$ cat src/rtl/fluxripper_write_pkg.sv
// fluxripper_write_pkg: shared constants, state type and rate helpers for the MFM write path
package fluxripper_write_pkg;
  localparam logic [8:0] PERIOD_250K = 9'd400;
  localparam logic [8:0] PERIOD_300K = 9'd333;
  localparam logic [8:0] PERIOD_500K = 9'd200;
  localparam logic [8:0] PERIOD_1M = 9'd100;
  localparam int MFM_SYNC_CELL = 5;
  localparam logic [7:0] FILL_BYTE = 8'h4E;
  typedef enum logic [1:0] {IDLE, PRIME, RUN} state_t;
  function automatic logic [8:0] cell_period(input logic [1:0] rate);
    return rate == 2'd0 ? PERIOD_250K : rate == 2'd1 ? PERIOD_300K :
           rate == 2'd2 ? PERIOD_500K : PERIOD_1M;
  endfunction
  // Shift is capped at a quarter cell so a shifted pulse never leaves its cell
  function automatic logic [6:0] precomp_clamp(input logic [5:0] req, input logic [8:0] period);
    logic [6:0] lim;
    lim = period[8:2];
    return {1'b0, req} > lim ? lim : {1'b0, req};
  endfunction
endpackage

$ cat src/rtl/mfm_byte_encoder.sv
// mfm_byte_encoder: combinational MFM encode of one byte into 16 cells, MSB first
module mfm_byte_encoder
  import fluxripper_write_pkg::*;
(
  input  logic [7:0]  data,
  input  logic        prev,
  input  logic        mark,
  output logic [15:0] cells,
  output logic        next_prev
);
  logic [8:0] bits;
  assign bits = {prev, data};
  assign next_prev = data[0];
  always_comb begin
    cells = '0;
    for (int i = 0; i < 8; i++) begin
      cells[2*i+1] = ~(bits[i+1] | bits[i]);
      cells[2*i] = bits[i];
    end
    if (mark) cells[MFM_SYNC_CELL] = 1'b0;
  end
endmodule

$ cat src/rtl/mfm_write_serializer.sv
// mfm_write_serializer: byte stream to precompensated MFM write pulses timed on clk
module mfm_write_serializer
  import fluxripper_write_pkg::*;
#(
  parameter int PULSE_W = 40
) (
  input  logic       clk,
  input  logic       reset,
  input  logic       enable,
  input  logic [1:0] data_rate,
  input  logic [5:0] precomp_clks,
  input  logic [7:0] s_data,
  input  logic       s_mark,
  input  logic       s_valid,
  output logic       s_ready,
  output logic       wr_pulse,
  output logic       cell_strobe,
  output logic       busy,
  output logic       underrun
);
  state_t state;
  logic [8:0] cnt, period, target, new_period;
  logic [6:0] pc;
  logic [4:0] win;
  logic [15:0] shift, cells, width_cnt;
  logic [3:0] pos;
  logic [7:0] hold, src_data;
  logic prev, next_prev, prime_done, hold_mark, hold_full, src_mark;
  logic xfer, wrap, load, late, early, launch;
  assign s_ready = enable && state != IDLE && !hold_full;
  assign xfer = s_valid && s_ready;
  assign wrap = state != IDLE && cnt == period - 9'd1;
  assign load = wrap && pos == 4'd0;
  assign new_period = cell_period(data_rate);
  // A byte arriving on the load cycle bypasses the holding register
  assign src_data = hold_full ? hold : xfer ? s_data : FILL_BYTE;
  assign src_mark = hold_full ? hold_mark : xfer & s_mark;
  assign late = win[4] && !win[0];
  assign early = win[0] && !win[4];
  assign target = (period >> 1) + (late ? {2'b0, pc} : 9'd0) - (early ? {2'b0, pc} : 9'd0);
  assign launch = state == RUN && win[2] && cnt == target - 9'd1;
  mfm_byte_encoder u_enc (
    .data(src_data),
    .prev(prev),
    .mark(src_mark),
    .cells(cells),
    .next_prev(next_prev)
  );
  always_ff @(posedge clk) begin
    if (reset || !enable) begin
      state <= IDLE;
      cnt <= '0;
      pos <= '0;
      win <= '0;
      shift <= '0;
      prev <= 1'b0;
      prime_done <= 1'b0;
      hold <= '0;
      hold_mark <= 1'b0;
      hold_full <= 1'b0;
      width_cnt <= '0;
      wr_pulse <= 1'b0;
      cell_strobe <= 1'b0;
      busy <= 1'b0;
      underrun <= 1'b0;
      period <= new_period;
      pc <= precomp_clamp(precomp_clks, new_period);
    end else if (state == IDLE) begin
      state <= PRIME;
      busy <= 1'b1;
      period <= new_period;
      pc <= precomp_clamp(precomp_clks, new_period);
    end else begin
      cell_strobe <= wrap;
      underrun <= load && !hold_full && !xfer;
      cnt <= wrap ? 9'd0 : cnt + 9'd1;
      if (wrap) begin
        period <= new_period;
        pc <= precomp_clamp(precomp_clks, new_period);
        win <= {win[3:0], load ? cells[15] : shift[15]};
        shift <= load ? {cells[14:0], 1'b0} : {shift[14:0], 1'b0};
        pos <= pos + 4'd1;
        prime_done <= 1'b1;
        if (load) prev <= next_prev;
        if (state == PRIME && prime_done) state <= RUN;
      end
      if (load) hold_full <= 1'b0;
      else if (xfer) begin
        hold <= s_data;
        hold_mark <= s_mark;
        hold_full <= 1'b1;
      end
      if (launch) begin
        wr_pulse <= 1'b1;
        width_cnt <= 16'(PULSE_W - 1);
      end else if (width_cnt == 16'd0) wr_pulse <= 1'b0;
      else width_cnt <= width_cnt - 16'd1;
    end
  end
endmodule

$ cat config.mk
export PLATFORM = asap7
export DESIGN_NAME = mfm_write_serializer
export DESIGN_NICKNAME = d
export VERILOG_FILES = /design/src/rtl/fluxripper_write_pkg.sv /design/src/rtl/mfm_byte_encoder.sv /design/src/rtl/mfm_write_serializer.sv
export SDC_FILE = /design/constraint.sdc
export NUM_CORES = 1
export LEC_CHECK = 0
export BUFFER_PORTS_ARGS = -buffer_cell BUFx2_ASAP7_75t_R
export CAP_MARGIN = 40
export CORE_MARGIN = 1
export CORE_UTILIZATION = 30
export CORNER = BC
export CTS_BUF_LIST = BUFx8_ASAP7_75t_R
export CTS_CLUSTER_DIAMETER = 30
export DETAILED_ROUTE_END_ITERATION = 10
export GPL_ROUTABILITY_DRIVEN = 0
export GPL_TIMING_DRIVEN = 0
export SLEW_MARGIN = 20
export SYNTH_ARGS = -nofsm -noshare
export SYNTH_HDL_FRONTEND = slang
export SYNTH_SLANG_ARGS = --single-unit
$ cat constraint.sdc
# times in ps, capacitances in fF
create_clock -name clk -period 730 [get_ports clk]
set_clock_uncertainty 15 [all_clocks]
set_input_delay 73 -clock clk [delete_from_list [all_inputs] [get_ports clk]]
set_output_delay 73 -clock clk [all_outputs]
set_load 0.5 [all_outputs]
==> results of run 1 <==
-- stage by stage --
stage | total power, W | instance area (um2) | setup WS [ps]
finish | 0.000608 | 91.4 | 330
global route | 0.000630 | 91.4 | 320
CTS | 0.000610 | 91.4 | 330
detailed placement | 0.000479 | 88.9 | 326
global placement | 0.000478 | 88.9 | 327
floorplan | 0.000454 | 83.6 | 360
-- cells by family (layout without fill, tap and decap cells) --
group / after synthesis / after routing / synth area share (%)
AND/OR/NAND/NOR: 258 / 258 / 29.0
AO/OA/AOI/OAI: 203 / 203 / 28.7
buffers and inverters: 101 / 140 / 7.90
flip-flops: 82 / 82 / 28.6
XOR/XNOR: 27 / 27 / 5.23
adder cells (fa/ha/maj): 3 / 3 / 0.558
-- sequential cells by signal (all words and copies together), names as in the netlist, 4 cells and up --
signal and count:
pos 4, cnt 9, width_cnt 16, shift 15, pc 7, win 5, hold 8, period 8
-- synthesized netlist by cell type, types with 3 or more instances --
library cell | count | area, um2
AND2x2 | 34 | 2.97
AND3x1 | 38 | 3.32
AND4x1 | 11 | 1.12
AND5x1 | 3 | 0.350
AO21x1 | 57 | 4.99
AO21x2 | 3 | 0.306
AO221x1 | 3 | 0.437
AO22x1 | 5 | 0.656
AO32x1 | 11 | 1.28
AOI211x1 | 21 | 3.67
AOI21x1 | 12 | 1.40
AOI221x1 | 3 | 0.612
AOI22x1 | 6 | 0.875
BUFx2 | 33 | 2.41
BUFx3 | 7 | 0.612
BUFx6f | 4 | 0.583
DFFHQNx1 | 82 | 23.9
INVx1 | 51 | 2.23
NAND2x1 | 66 | 5.77
NAND3x1 | 9 | 1.44
NOR2x1 | 17 | 1.49
OA211x2 | 30 | 3.50
OA21x2 | 27 | 2.76
OAI21x1 | 16 | 1.87
OR2x2 | 19 | 1.66
OR3x1 | 40 | 3.50
OR4x1 | 5 | 0.510
OR4x2 | 4 | 0.467
OR5x1 | 6 | 0.700
XNOR2x2 | 18 | 2.89
XOR2x2 | 6 | 0.962
-- cell type report --
class,instances,area [um2],area share (%)
Sequential cell,82,23.9,26.2
Multi-Input combinational cell,491,53.1,58.1
Timing Repair Buffer,24,1.75,1.92
Buffer,47,4.16,4.55
Clock inverter,5,0.671,0.734
Inverter,54,2.45,2.68
Clock buffer,10,1.75,1.92
Tap cell,122,3.56,3.89
-- per-layer routing --
layer	GRT usage (%)	vias up	wire length (um)
M1	-	2462	-
M2	14.4	3325	738
M3	12.0	210	839
M4	1.50	25	95
M5	1.02	0	23
M6	0	0	0
M7	0	-	0
-- power groups by stage --
stage                     Clock (W)  Combinational [W]  Sequential [W]
after floorplan                   0           0.000245        0.000209
after global placement            0           0.000268        0.000211
after detailed placement          0           0.000269        0.000211
after CTS                  0.000136           0.000269        0.000205
after global routing       0.000141           0.000283        0.000206
final                      0.000134           0.000269        0.000205
-- worst max-delay path, delay by kind of cell, from the launching register on --
family                     cells  cell delay, ps
AOI/OAI and AO/OA              4              74
xor gates and xnor gates       2              60
adders and majority gates      1              47
buffers and inverters          2              44
DFF                            1              57
and+or+nand+nor                3              88
-- worst paths after layout --
path / startpoint / end / slack [ps] / cells after the start
worst max-delay path: win[4] / width_cnt[5] / 330 / 12
worst min-delay path: prime_done / prime_done / 21 / 1
worst max register to register: win[4] / width_cnt[5] / 330 / 12
worst min register to register: prime_done / prime_done / 21 / 1
==> results.md, run 1 <==
- The buffer levels on the longest clock path is 2.
- The synthesis warning total is 1.
- The quantity of hold-fixing buffers added after cts is 0.
- The number of remaining DRC errors is 0.
- Across the VDD grid, the largest voltage drop is 2330 uV.
- The antenna diode count is 0.
- Global routing used 5.96% of the available tracks.
- Entering global routing, the biggest net connects 15 pins.
- For this run, the detailed router's first-pass iteration total came to 3.
- After global routing the overflow that remains totals 0.
- The clock period minus worst slack is 400 ps.
- The worst hold margin is 21.3 ps.
- The clock-pin slew on the worst setup and hold paths is 14 ps.
- Dividing the detail-routed wire length by the instance count gives 2.03 um.
- Setup violations remaining at the end of the flow were counted as 0.
- Using the TritonRoute via totals, the vias-per-cell ratio works out to 7.21.
- The type of element capturing the critical path is a flip-flop.
- The first-pass GRT wire length is 2.69 mm.
- The critical path required time is 750 ps.
- The count of unique library cells instantiated by Yosys is 51.
- The setup total negative slack is 0 ps.
- The critical path is of the reg -> reg type.
- For this configuration, the core starts out at a cell density of 30.5%.
- The clock tree synthesis step divided the H-tree into 3 levels.
- Cells with a size suffix above 1 make up 34.5% of the layout.
- The number of max-capacitance violations reported is 0.
- The number of gates resized after CTS is 0.
- The highest attainable clock frequency is 2500 MHz.
- Counting stages on the worst path, the most repeated cell is AO21x1.
- The total via count in the routed design is 6022.
- The final cell count without fillers is 835.
- The cell area after synthesis is 83.6 um2.
- The run finished with clean final reports.
- The final layout contains 731 nets.
- In this run the tool buffered the top-level ports with 24 buffer cells.
- The worst-margin pin slew is 63.9 ps.
- Power spread over the standard cell area amounts to 6650 nW/um2.
- The cell chosen for the clock root is BUFx8.
- The CTS tree is built.
- The top cell types in the final layout, fill and taps aside, are DFFHQNx1, NAND2x1, AO21x1, BUFx2, INVx1.
- The final number of hold-violating endpoints is 0.
- The number of post-CTS setup repair buffers is 0.
- Data on the critical path arrives at its endpoint at 420 ps.
- The number of placed instances with taps included is 820.
- Counting every sink on the clock net gives 82.
- The top flip-flop cell by instance count after synthesis is DFFHQNx1.
- Registers are responsible for 33.8% of the overall power.
- The switching part of the total is 36.9%.
- The detailed router finished its first iteration with 158 violations.
- The number of global-route vias before repair is 5289.
- The relative slew slack is 80.0%.
- The TritonCTS buffer count is 9.
- The share of synthesized flip-flops with an asynchronous set or reset is 0%.
- The critical path's largest stage delay is 57 ps.
- The die is 18.7 um tall.
- The detailed-route wire length is 1.70 mm.
- Synthesis produced a netlist with a net count of 696.
- Combinational logic is responsible for 44.2% of the overall power.
- The share of total power dissipated in the clock network is 22.0%.
- The latest clock arrival within the worst-skew pair is 43 ps.
- Walking the worst path, the cells encountered are BUFx6f -> XOR2x2 -> AO21x1 -> AND2x2 -> FAx1 -> XNOR2x2 -> OR5x1 -> AO21x1 -> AOI211x1 -> AND5x2 -> BUFx12f -> OA211x2.
- The area growth from synthesis to layout is 9.24%.
- Dividing the synthesized area by the synthesized cell count gives 0.124 um2.
- The number of top-level pins is 26.
- The half-perimeter wire length after placement is 1.29 mm.
- The site row count is 61.
- The residual antenna-violating net count after detailed routing is 0.
- After synthesis, flip-flops and latches occupy 28.6% of the total area.
- The synthesized design contains 82 register bits.
- The library cell used most frequently in the layout, excluding fill and tap cells, is DFFHQNx1.
- The die outline area is 350 um2.
- The switching power of the nets is 0.000224 W.
- The highest fanout seen on the critical path is 10.
- The internal power contribution is 0.000384 W.
- STA classifies the critical path startpoint as a flip-flop.
- The static leakage is 59.6 nW.
- After layout, the worst path uses 54.8% of the clock period.
- For this design, the slowest cell found on the critical path is DFFHQNx1.
- Synthesis handed over a netlist of 674 instances.
- The count of pins over their slew limit is 0.
- The filler cells instantiated in the layout total 1269.
- Measured along the x axis, the die boundary spans 18.7 um.
- The core region area is 274 um2.
- Setup repair after global routing left no endpoint under its margin.
- The utilization of the core after routing is 33.4%.
- The path category of the worst min-delay check is reg -> reg.
Note: power is estimated with default switching activity, not from simulation.
==> run 2: changes to the inputs <==
Clock period 730 ps to 340 ps, I/O delays scaled along.
==> results.md, run 2 (synthesized netlist as in run 1, its figures left out) <==
- The flow ran to the end, but the final reports show violations.
- The checks that failed: setup timing.
- The final net count came to 754 (+3.1%).
- The area growth from synthesis to layout is 12.6%.
- In the final layout, the registers with the most flip-flops are width_cnt (16), shift (15), cnt (9).
- The core region area was 274 um2 (unchanged).
- The count of pins over their slew limit came to 0 (unchanged).
- The buffer levels on the longest clock path is 2 (unchanged).
- The worst setup slack after layout came to -22.5 ps (-352 ps).
- The number of top-level pins came to 26 (unchanged).
- The detailed-route wire length is 1.74 mm (+2.5%).
- The site row count is 61 (unchanged).
- The total chip power came to 0.00131 W (+120%).
- The total power divided by cell area is 13900 nW/um2 (+110%).
- The highest attainable clock frequency is 2760 MHz (+10%).
- The initial core utilization is 30.5% (unchanged).
- The relative slew slack was 82.4% (+2.4 points).
- The type of element capturing the critical path is a flip-flop.
- In this run the clock root is driven by a BUFx8.
- The library cell used most frequently in the layout, excluding fill and tap cells, is DFFHQNx1.
- The overflow left after global routing is 0 (unchanged).
- The worst-margin pin slew is 56.3 ps (-7.63 ps).
- The startpoint type of the worst setup path is a flip-flop.
- The library cells used most frequently in the layout, excluding fill and tap cells, are DFFHQNx1, NAND2x1, BUFx2.
- The destination of the worst hold path is period[8].
- The clock-pin slew on the worst setup and hold paths was 14 ps (about the same).
- The first-pass GRT wire length came to 2.76 mm (+2.5%).
- The setup total negative slack is -265 ps (-265 ps).
- The largest register by flop count is width_cnt.
- The share of layout cells above drive strength 1 is 36.9% (+2.4 points).
- The total of endpoints with negative setup slack in the final report was 14 (+14).
- The H-tree depth reported by CTS is 3 (unchanged).
- The final cell count without fillers was 859 (+2.9%).
- The total length of routed M4 wires is 112 um (+18%).
- The die outline area is 350 um2 (unchanged).
- The data arrival time of the critical path is 379 ps (-42 ps).
- The startpoint identified for the worst hold timing path is data_rate[1].
- The number of stages on the worst hold path was 3 (+2).
- The category of the most critical setup path is reg -> reg.
- The clock period minus worst slack is 362 ps (-37.7 ps).
- The pin count of the biggest net entering global routing was 16 (+1).
- The number of placed instances with taps included is 820 (unchanged).
- The largest vdd supply drop came to 4740 uV (+100%).
- The violation count after the first detailed-routing iteration is 92 (-42%).
- The die width is 18.7 um (unchanged).
- The total of buffers placed on input and output ports came to 24 (unchanged).
- The CTS tree is built.
- The static leakage is 62.7 nW (+5.2%).
- Setup repair after global routing could not meet its margin everywhere.
- The TritonCTS buffer count was 9 (unchanged).
- The global-route usage over all layers was 6.07% (+0.12 points).
- The path category of the worst min-delay check is in -> reg.
- The flip-flop count of the largest register, all copies and words added came to 16 (unchanged).
- The total number of clock tree sinks is 82 (unchanged).
- The overall die height came to 18.7 um (unchanged).
- The critical path required time is 356 ps (-394 ps).
- The capture point of the worst reg-to-reg path is width_cnt[13].
- The length of routed wiring on M2 was 755 um (+2.3%).
- The routed length on M3 came to 852 um (+1.5%).
- The residual antenna-violating net count after detailed routing is 0 (unchanged).
- The number of global-route vias before repair is 5513 (+4.2%).
- The half-perimeter wire length after placement is 1.30 mm (+0.50%).
- The pre-CTS setup slack is -54.4 ps (-380 ps).
- The detailed-router iteration count before antenna repair was 4 (+1).
- The latest clock arrival within the worst-skew pair is 42 ps (about the same).
- The final worst-path cycle share is 107% (+52 points).
- The number of cell instances on the worst register-to-register path is 13 (+1).
- The antenna diode count came to 0 (unchanged).
- The number of filler instances in the final layout came to 1247 (-1.7%).
- The detailed-route vias per instance was 7.20 (-0.21%).
- The highest fanout seen on the critical path is 8 (-2).
- The total via count in the routed design is 6182 (+2.7%).
- The number of remaining DRC errors was 0 (unchanged).
- The number of max-capacitance violations reported came to 0 (unchanged).
- The startpoint identified for the worst register-to-register timing path is win[4].
- The slack of the worst reg-to-reg path is -22 ps (-352 ps).
- The final routed wire length divided by cell count is 2.02 um (-0.33%).
- The final number of hold-violating endpoints is 0 (unchanged).
run 2: cell type report:
class,instances,area [um2],share of cell area [%]
inverter,54,2.45,2.60
multi-input combinational,491,53.4,56.8
timing repair buffer,48,3.94,4.18
clock buffer,9,1.57,1.67
tap,122,3.56,3.78
sequential,82,23.9,25.4
buffer,46,4.21,4.48
clock inverter,7,1.06,1.13
run 2: worst max path at each step:
stage,start,endpoint,slack [ps],cells past startpoint
global placement,win[4],width_cnt[5],-56,12
floorplan,win[4],width_cnt[5],-20,12
CTS,win[4],width_cnt[13],-26,13
detailed placement,win[4],width_cnt[5],-54,12
global route,win[4],width_cnt[13],-33,13
finish,win[4],width_cnt[13],-22,13
run 2: power by group:
part | switching, W | internal (W) | leakage [nW]
clock network | 0.000150 | 0.000134 | 1.86
logic | 0.000312 | 0.000272 | 47.5
registers | 0.0000281 | 0.000412 | 13.4
total | 0.000491 | 0.000818 | 62.7
run 2: stage by stage:
| step | utilization, % | instance area (um2) | hold WS [ps] |
|---|---|---|---|
| 2_1_floorplan | - | 83.6 | 19.6 |
| 3_3_place_gp | 32.5 | 89.0 | 20.8 |
| 3_5_place_dp | 32.5 | 89.0 | 21.5 |
| 4_1_cts | 34.1 | 93.5 | 0.0980 |
| 5_1_grt | 34.4 | 94.2 | 0.233 |
| 6_report | 34.4 | 94.2 | 1.28 |
run 2: critical path, cell delays in order, from the launching register on:
cell      delay, ps
DFFHQNx2         53
BUFx6f           21
XOR2x2           27
BUFx6f           14
AND2x2           15
XNOR2x2          31
OAI21x1          11
AO31x2           22
AOI211x1         12
OR5x1            34
AND5x2           32
BUFx3            20
OR4x2            32
AOI21x1           8
run 2: timing repair:
| item | CTS | global route |
|---|---|---|
| gates resized for setup | 4 | 6 |
| pin swaps | 5 | 3 |
| setup buffers | 9 | 5 |
| endpoints found under the hold margin | 10 | 0 |
| hold buffers | 10 | 0 |
| endpoints found under the setup margin | 19 | 29 |
run 2: per-layer routing:
layer	GRT usage [%]	vias to the layer above	part of all wire, %
M1	-	2510	-
M2	14.9	3419	43
M3	12.2	232	49
M4	1.43	21	6.4
M5	0.998	0	1.1
M6	0	0	0
M7	0	-	0
==> run 3: changes to the inputs <==
Settings changed: CTS_CLUSTER_SIZE set to 40, PLACE_DENSITY set to 0.47.
==> results.md, run 3 (synthesized netlist as in run 1, its figures left out) <==
- The count of pins over their slew limit came to 0 (unchanged).
- The total power divided by cell area came to 14000 nW/um2 (+0.94%).
- Setup repair after global routing could not meet its margin everywhere.
- The run finished, with violations left.
- The largest registers in the layout are width_cnt (16), shift (15), cnt (9).
- The startpoint type of the worst setup path is a flip-flop.
- The static leakage is 63.4 nW (+1.0%).
- The routed length on M3 is 927 um (+8.8%).
- The highest attainable clock frequency is 2750 MHz (-0.27%).
- The site row count is 61 (unchanged).
- The final cell count without fillers is 864 (+0.58%).
- The number of top-level pins was 26 (unchanged).
- The overflow left after global routing is 0 (unchanged).
- The violation count after the first detailed-routing iteration came to 92 (unchanged).
- The residual antenna-violating net count after detailed routing was 0 (unchanged).
- TritonCTS built the clock tree.
- The final net count is 759 (+0.66%).
- The total number of clock tree sinks was 82 (unchanged).
- The slack of the worst reg-to-reg path was -23 ps (about the same).
- The length of routed wiring on M2 is 815 um (+7.9%).
- The highest fanout seen on the critical path came to 6 (-2).
- The latest clock arrival within the worst-skew pair is 44 ps (about the same).
- The clock period minus worst slack was 363 ps (+0.972 ps).
- The H-tree depth reported by CTS is 3 (unchanged).
- The detailed-route vias per instance is 7.22 (+0.34%).
- The half-perimeter wire length after placement was 1.41 mm (+8.7%).
- The relative slew slack is 82.2% (-0.22 points).
- The total length of routed M4 wires is 95 um (-15%).
- The clock-pin slew on the worst setup and hold paths was 14 ps (about the same).
- The share of layout cells above drive strength 1 is 37.6% (+0.69 points).
- The largest vdd supply drop was 4750 uV (+0.34%).
- The number of placed instances with taps included is 820 (unchanged).
- The cell chosen for the clock root is BUFx8.
- The type of element capturing the critical path is a flip-flop.
- The core region area is 274 um2 (unchanged).
- The final worst-path cycle share is 107% (+0.29 points).
- The path class of the tightest hold or removal check is in -> reg.
- The total via count in the routed design is 6239 (+0.92%).
- The worst setup slack after layout is -23.4 ps (-0.972 ps).
- The data arrival time of the critical path is 380 ps (about the same).
- The initial core utilization was 30.5% (unchanged).
- The worst-margin pin slew is 57.0 ps (+0.718 ps).
- The checks that failed: setup timing.
- The buffer levels on the longest clock path came to 2 (unchanged).
- The register with the most flip-flops in the final layout is width_cnt.
- The final routed wire length divided by cell count is 2.15 um (+6.2%).
- The number of remaining DRC errors was 0 (unchanged).
- The number of global-route vias before repair is 5743 (+4.2%).
- The TritonCTS buffer count is 9 (unchanged).
- The die outline area was 350 um2 (unchanged).
- The total of buffers placed on input and output ports is 24 (unchanged).
- The pin count of the biggest net entering global routing is 17 (+1).
- The area growth from synthesis to layout is 13.0%.
- The detailed-route wire length is 1.86 mm (+6.8%).
- The overall die height is 18.7 um (unchanged).
- The first-pass GRT wire length is 2.93 mm (+6.1%).
- The final number of hold-violating endpoints is 0 (unchanged).
- The number of max-capacitance violations reported is 0 (unchanged).
- The die width is 18.7 um (unchanged).
- The most common cell after layout, fill and taps aside is DFFHQNx1.
- The total of endpoints with negative setup slack in the final report is 18 (+4).
- The critical path is of the reg -> reg type.
- The antenna diode count is 0 (unchanged).
- The highest metal layer carrying signal wires in the routed design is M5.
- The flip-flop count of the largest register, all copies and words added is 16 (unchanged).
- The global-route usage over all layers is 6.53% (+0.46 points).
- The detailed-router iteration count before antenna repair was 4 (unchanged).
- The total chip power is 0.00133 W (+1.3%).
- Leaving out fill and tap cells, the most frequent cells in the layout are DFFHQNx1, NAND2x1, BUFx2.
- The critical path required time is 356 ps (about the same).
==> run 3: changes by cell type in the layout (fill, tap and decap cells not counted), sizes merged <==
cell / before / now
BUF: 103 / 108
==> run 3: routing by layer <==
metal / up-vias / track usage [%]
M6: 0 / 0
M2: 3459 / 15.6
M4: 20 / 1.47
M3: 238 / 13.5
M1: 2522 / -
M7: - / 0
M5: 0 / 1.07
==> run 3: critical path: stages (launching register included) <==
cell,delay [ps]
DFFHQNx2,52
BUFx6f,20
BUFx6f,13
OR2x2,16
AO21x1,16
AND2x2,18
FAx1,23
BUFx3,21
AO31x2,19
AOI211x1,12
OR5x1,33
AND5x2,31
BUFx3,19
OR4x2,32
AOI21x1,8
==> run 3: through the flow <==
stage,worst slack (ps),hold WS (ps),setup TNS [ps],util [%],cell area [um2]
after detailed placement,-58.1,22.0,-743,32.5,89.0
after CTS,-25.6,2.96,-306,34.3,94.0
after global routing,-34.2,4.11,-501,34.5,94.5
final,-23.4,4.52,-303,34.5,94.5
after floorplan,-20.0,19.6,-122,-,83.6
after global placement,-58.1,21.1,-739,32.5,89.0
==> run 3: power by group <==
group | switching [W] | internal [W]
clock network | 0.000163 | 0.000137
registers | 0.0000281 | 0.000412
logic | 0.000313 | 0.000273
total | 0.000504 | 0.000821
==> run 3: repair_timing <==
action                     CTS  global route
pin swaps                    4             2
setup endpoints to repair   20            32
resized for setup            5             4
setup buffers               11             6
hold buffers                12             0
hold endpoints to repair    13             0
==> run 3: path summary, 6_finish.rpt <==
path,cells after the start,startpoint,to
setup / recovery,14,win[4],width_cnt[13]
hold / removal,3,precomp_clks[0],pc[0]
setup reg to reg,14,win[4],width_cnt[13]
hold reg to reg,1,prime_done,prime_done
==> run 3: layout make-up <==
class / count / area [um2]
flip-flops and latches: 82 / 23.9
multi-input cells: 491 / 53.2
repair buffers: 53 / 4.40
plain buffers: 46 / 4.23
inverters: 54 / 2.46
clock buffers: 9 / 1.57
clock inverters: 7 / 1.15
well taps: 122 / 3.56
fillers: 1295 / 179
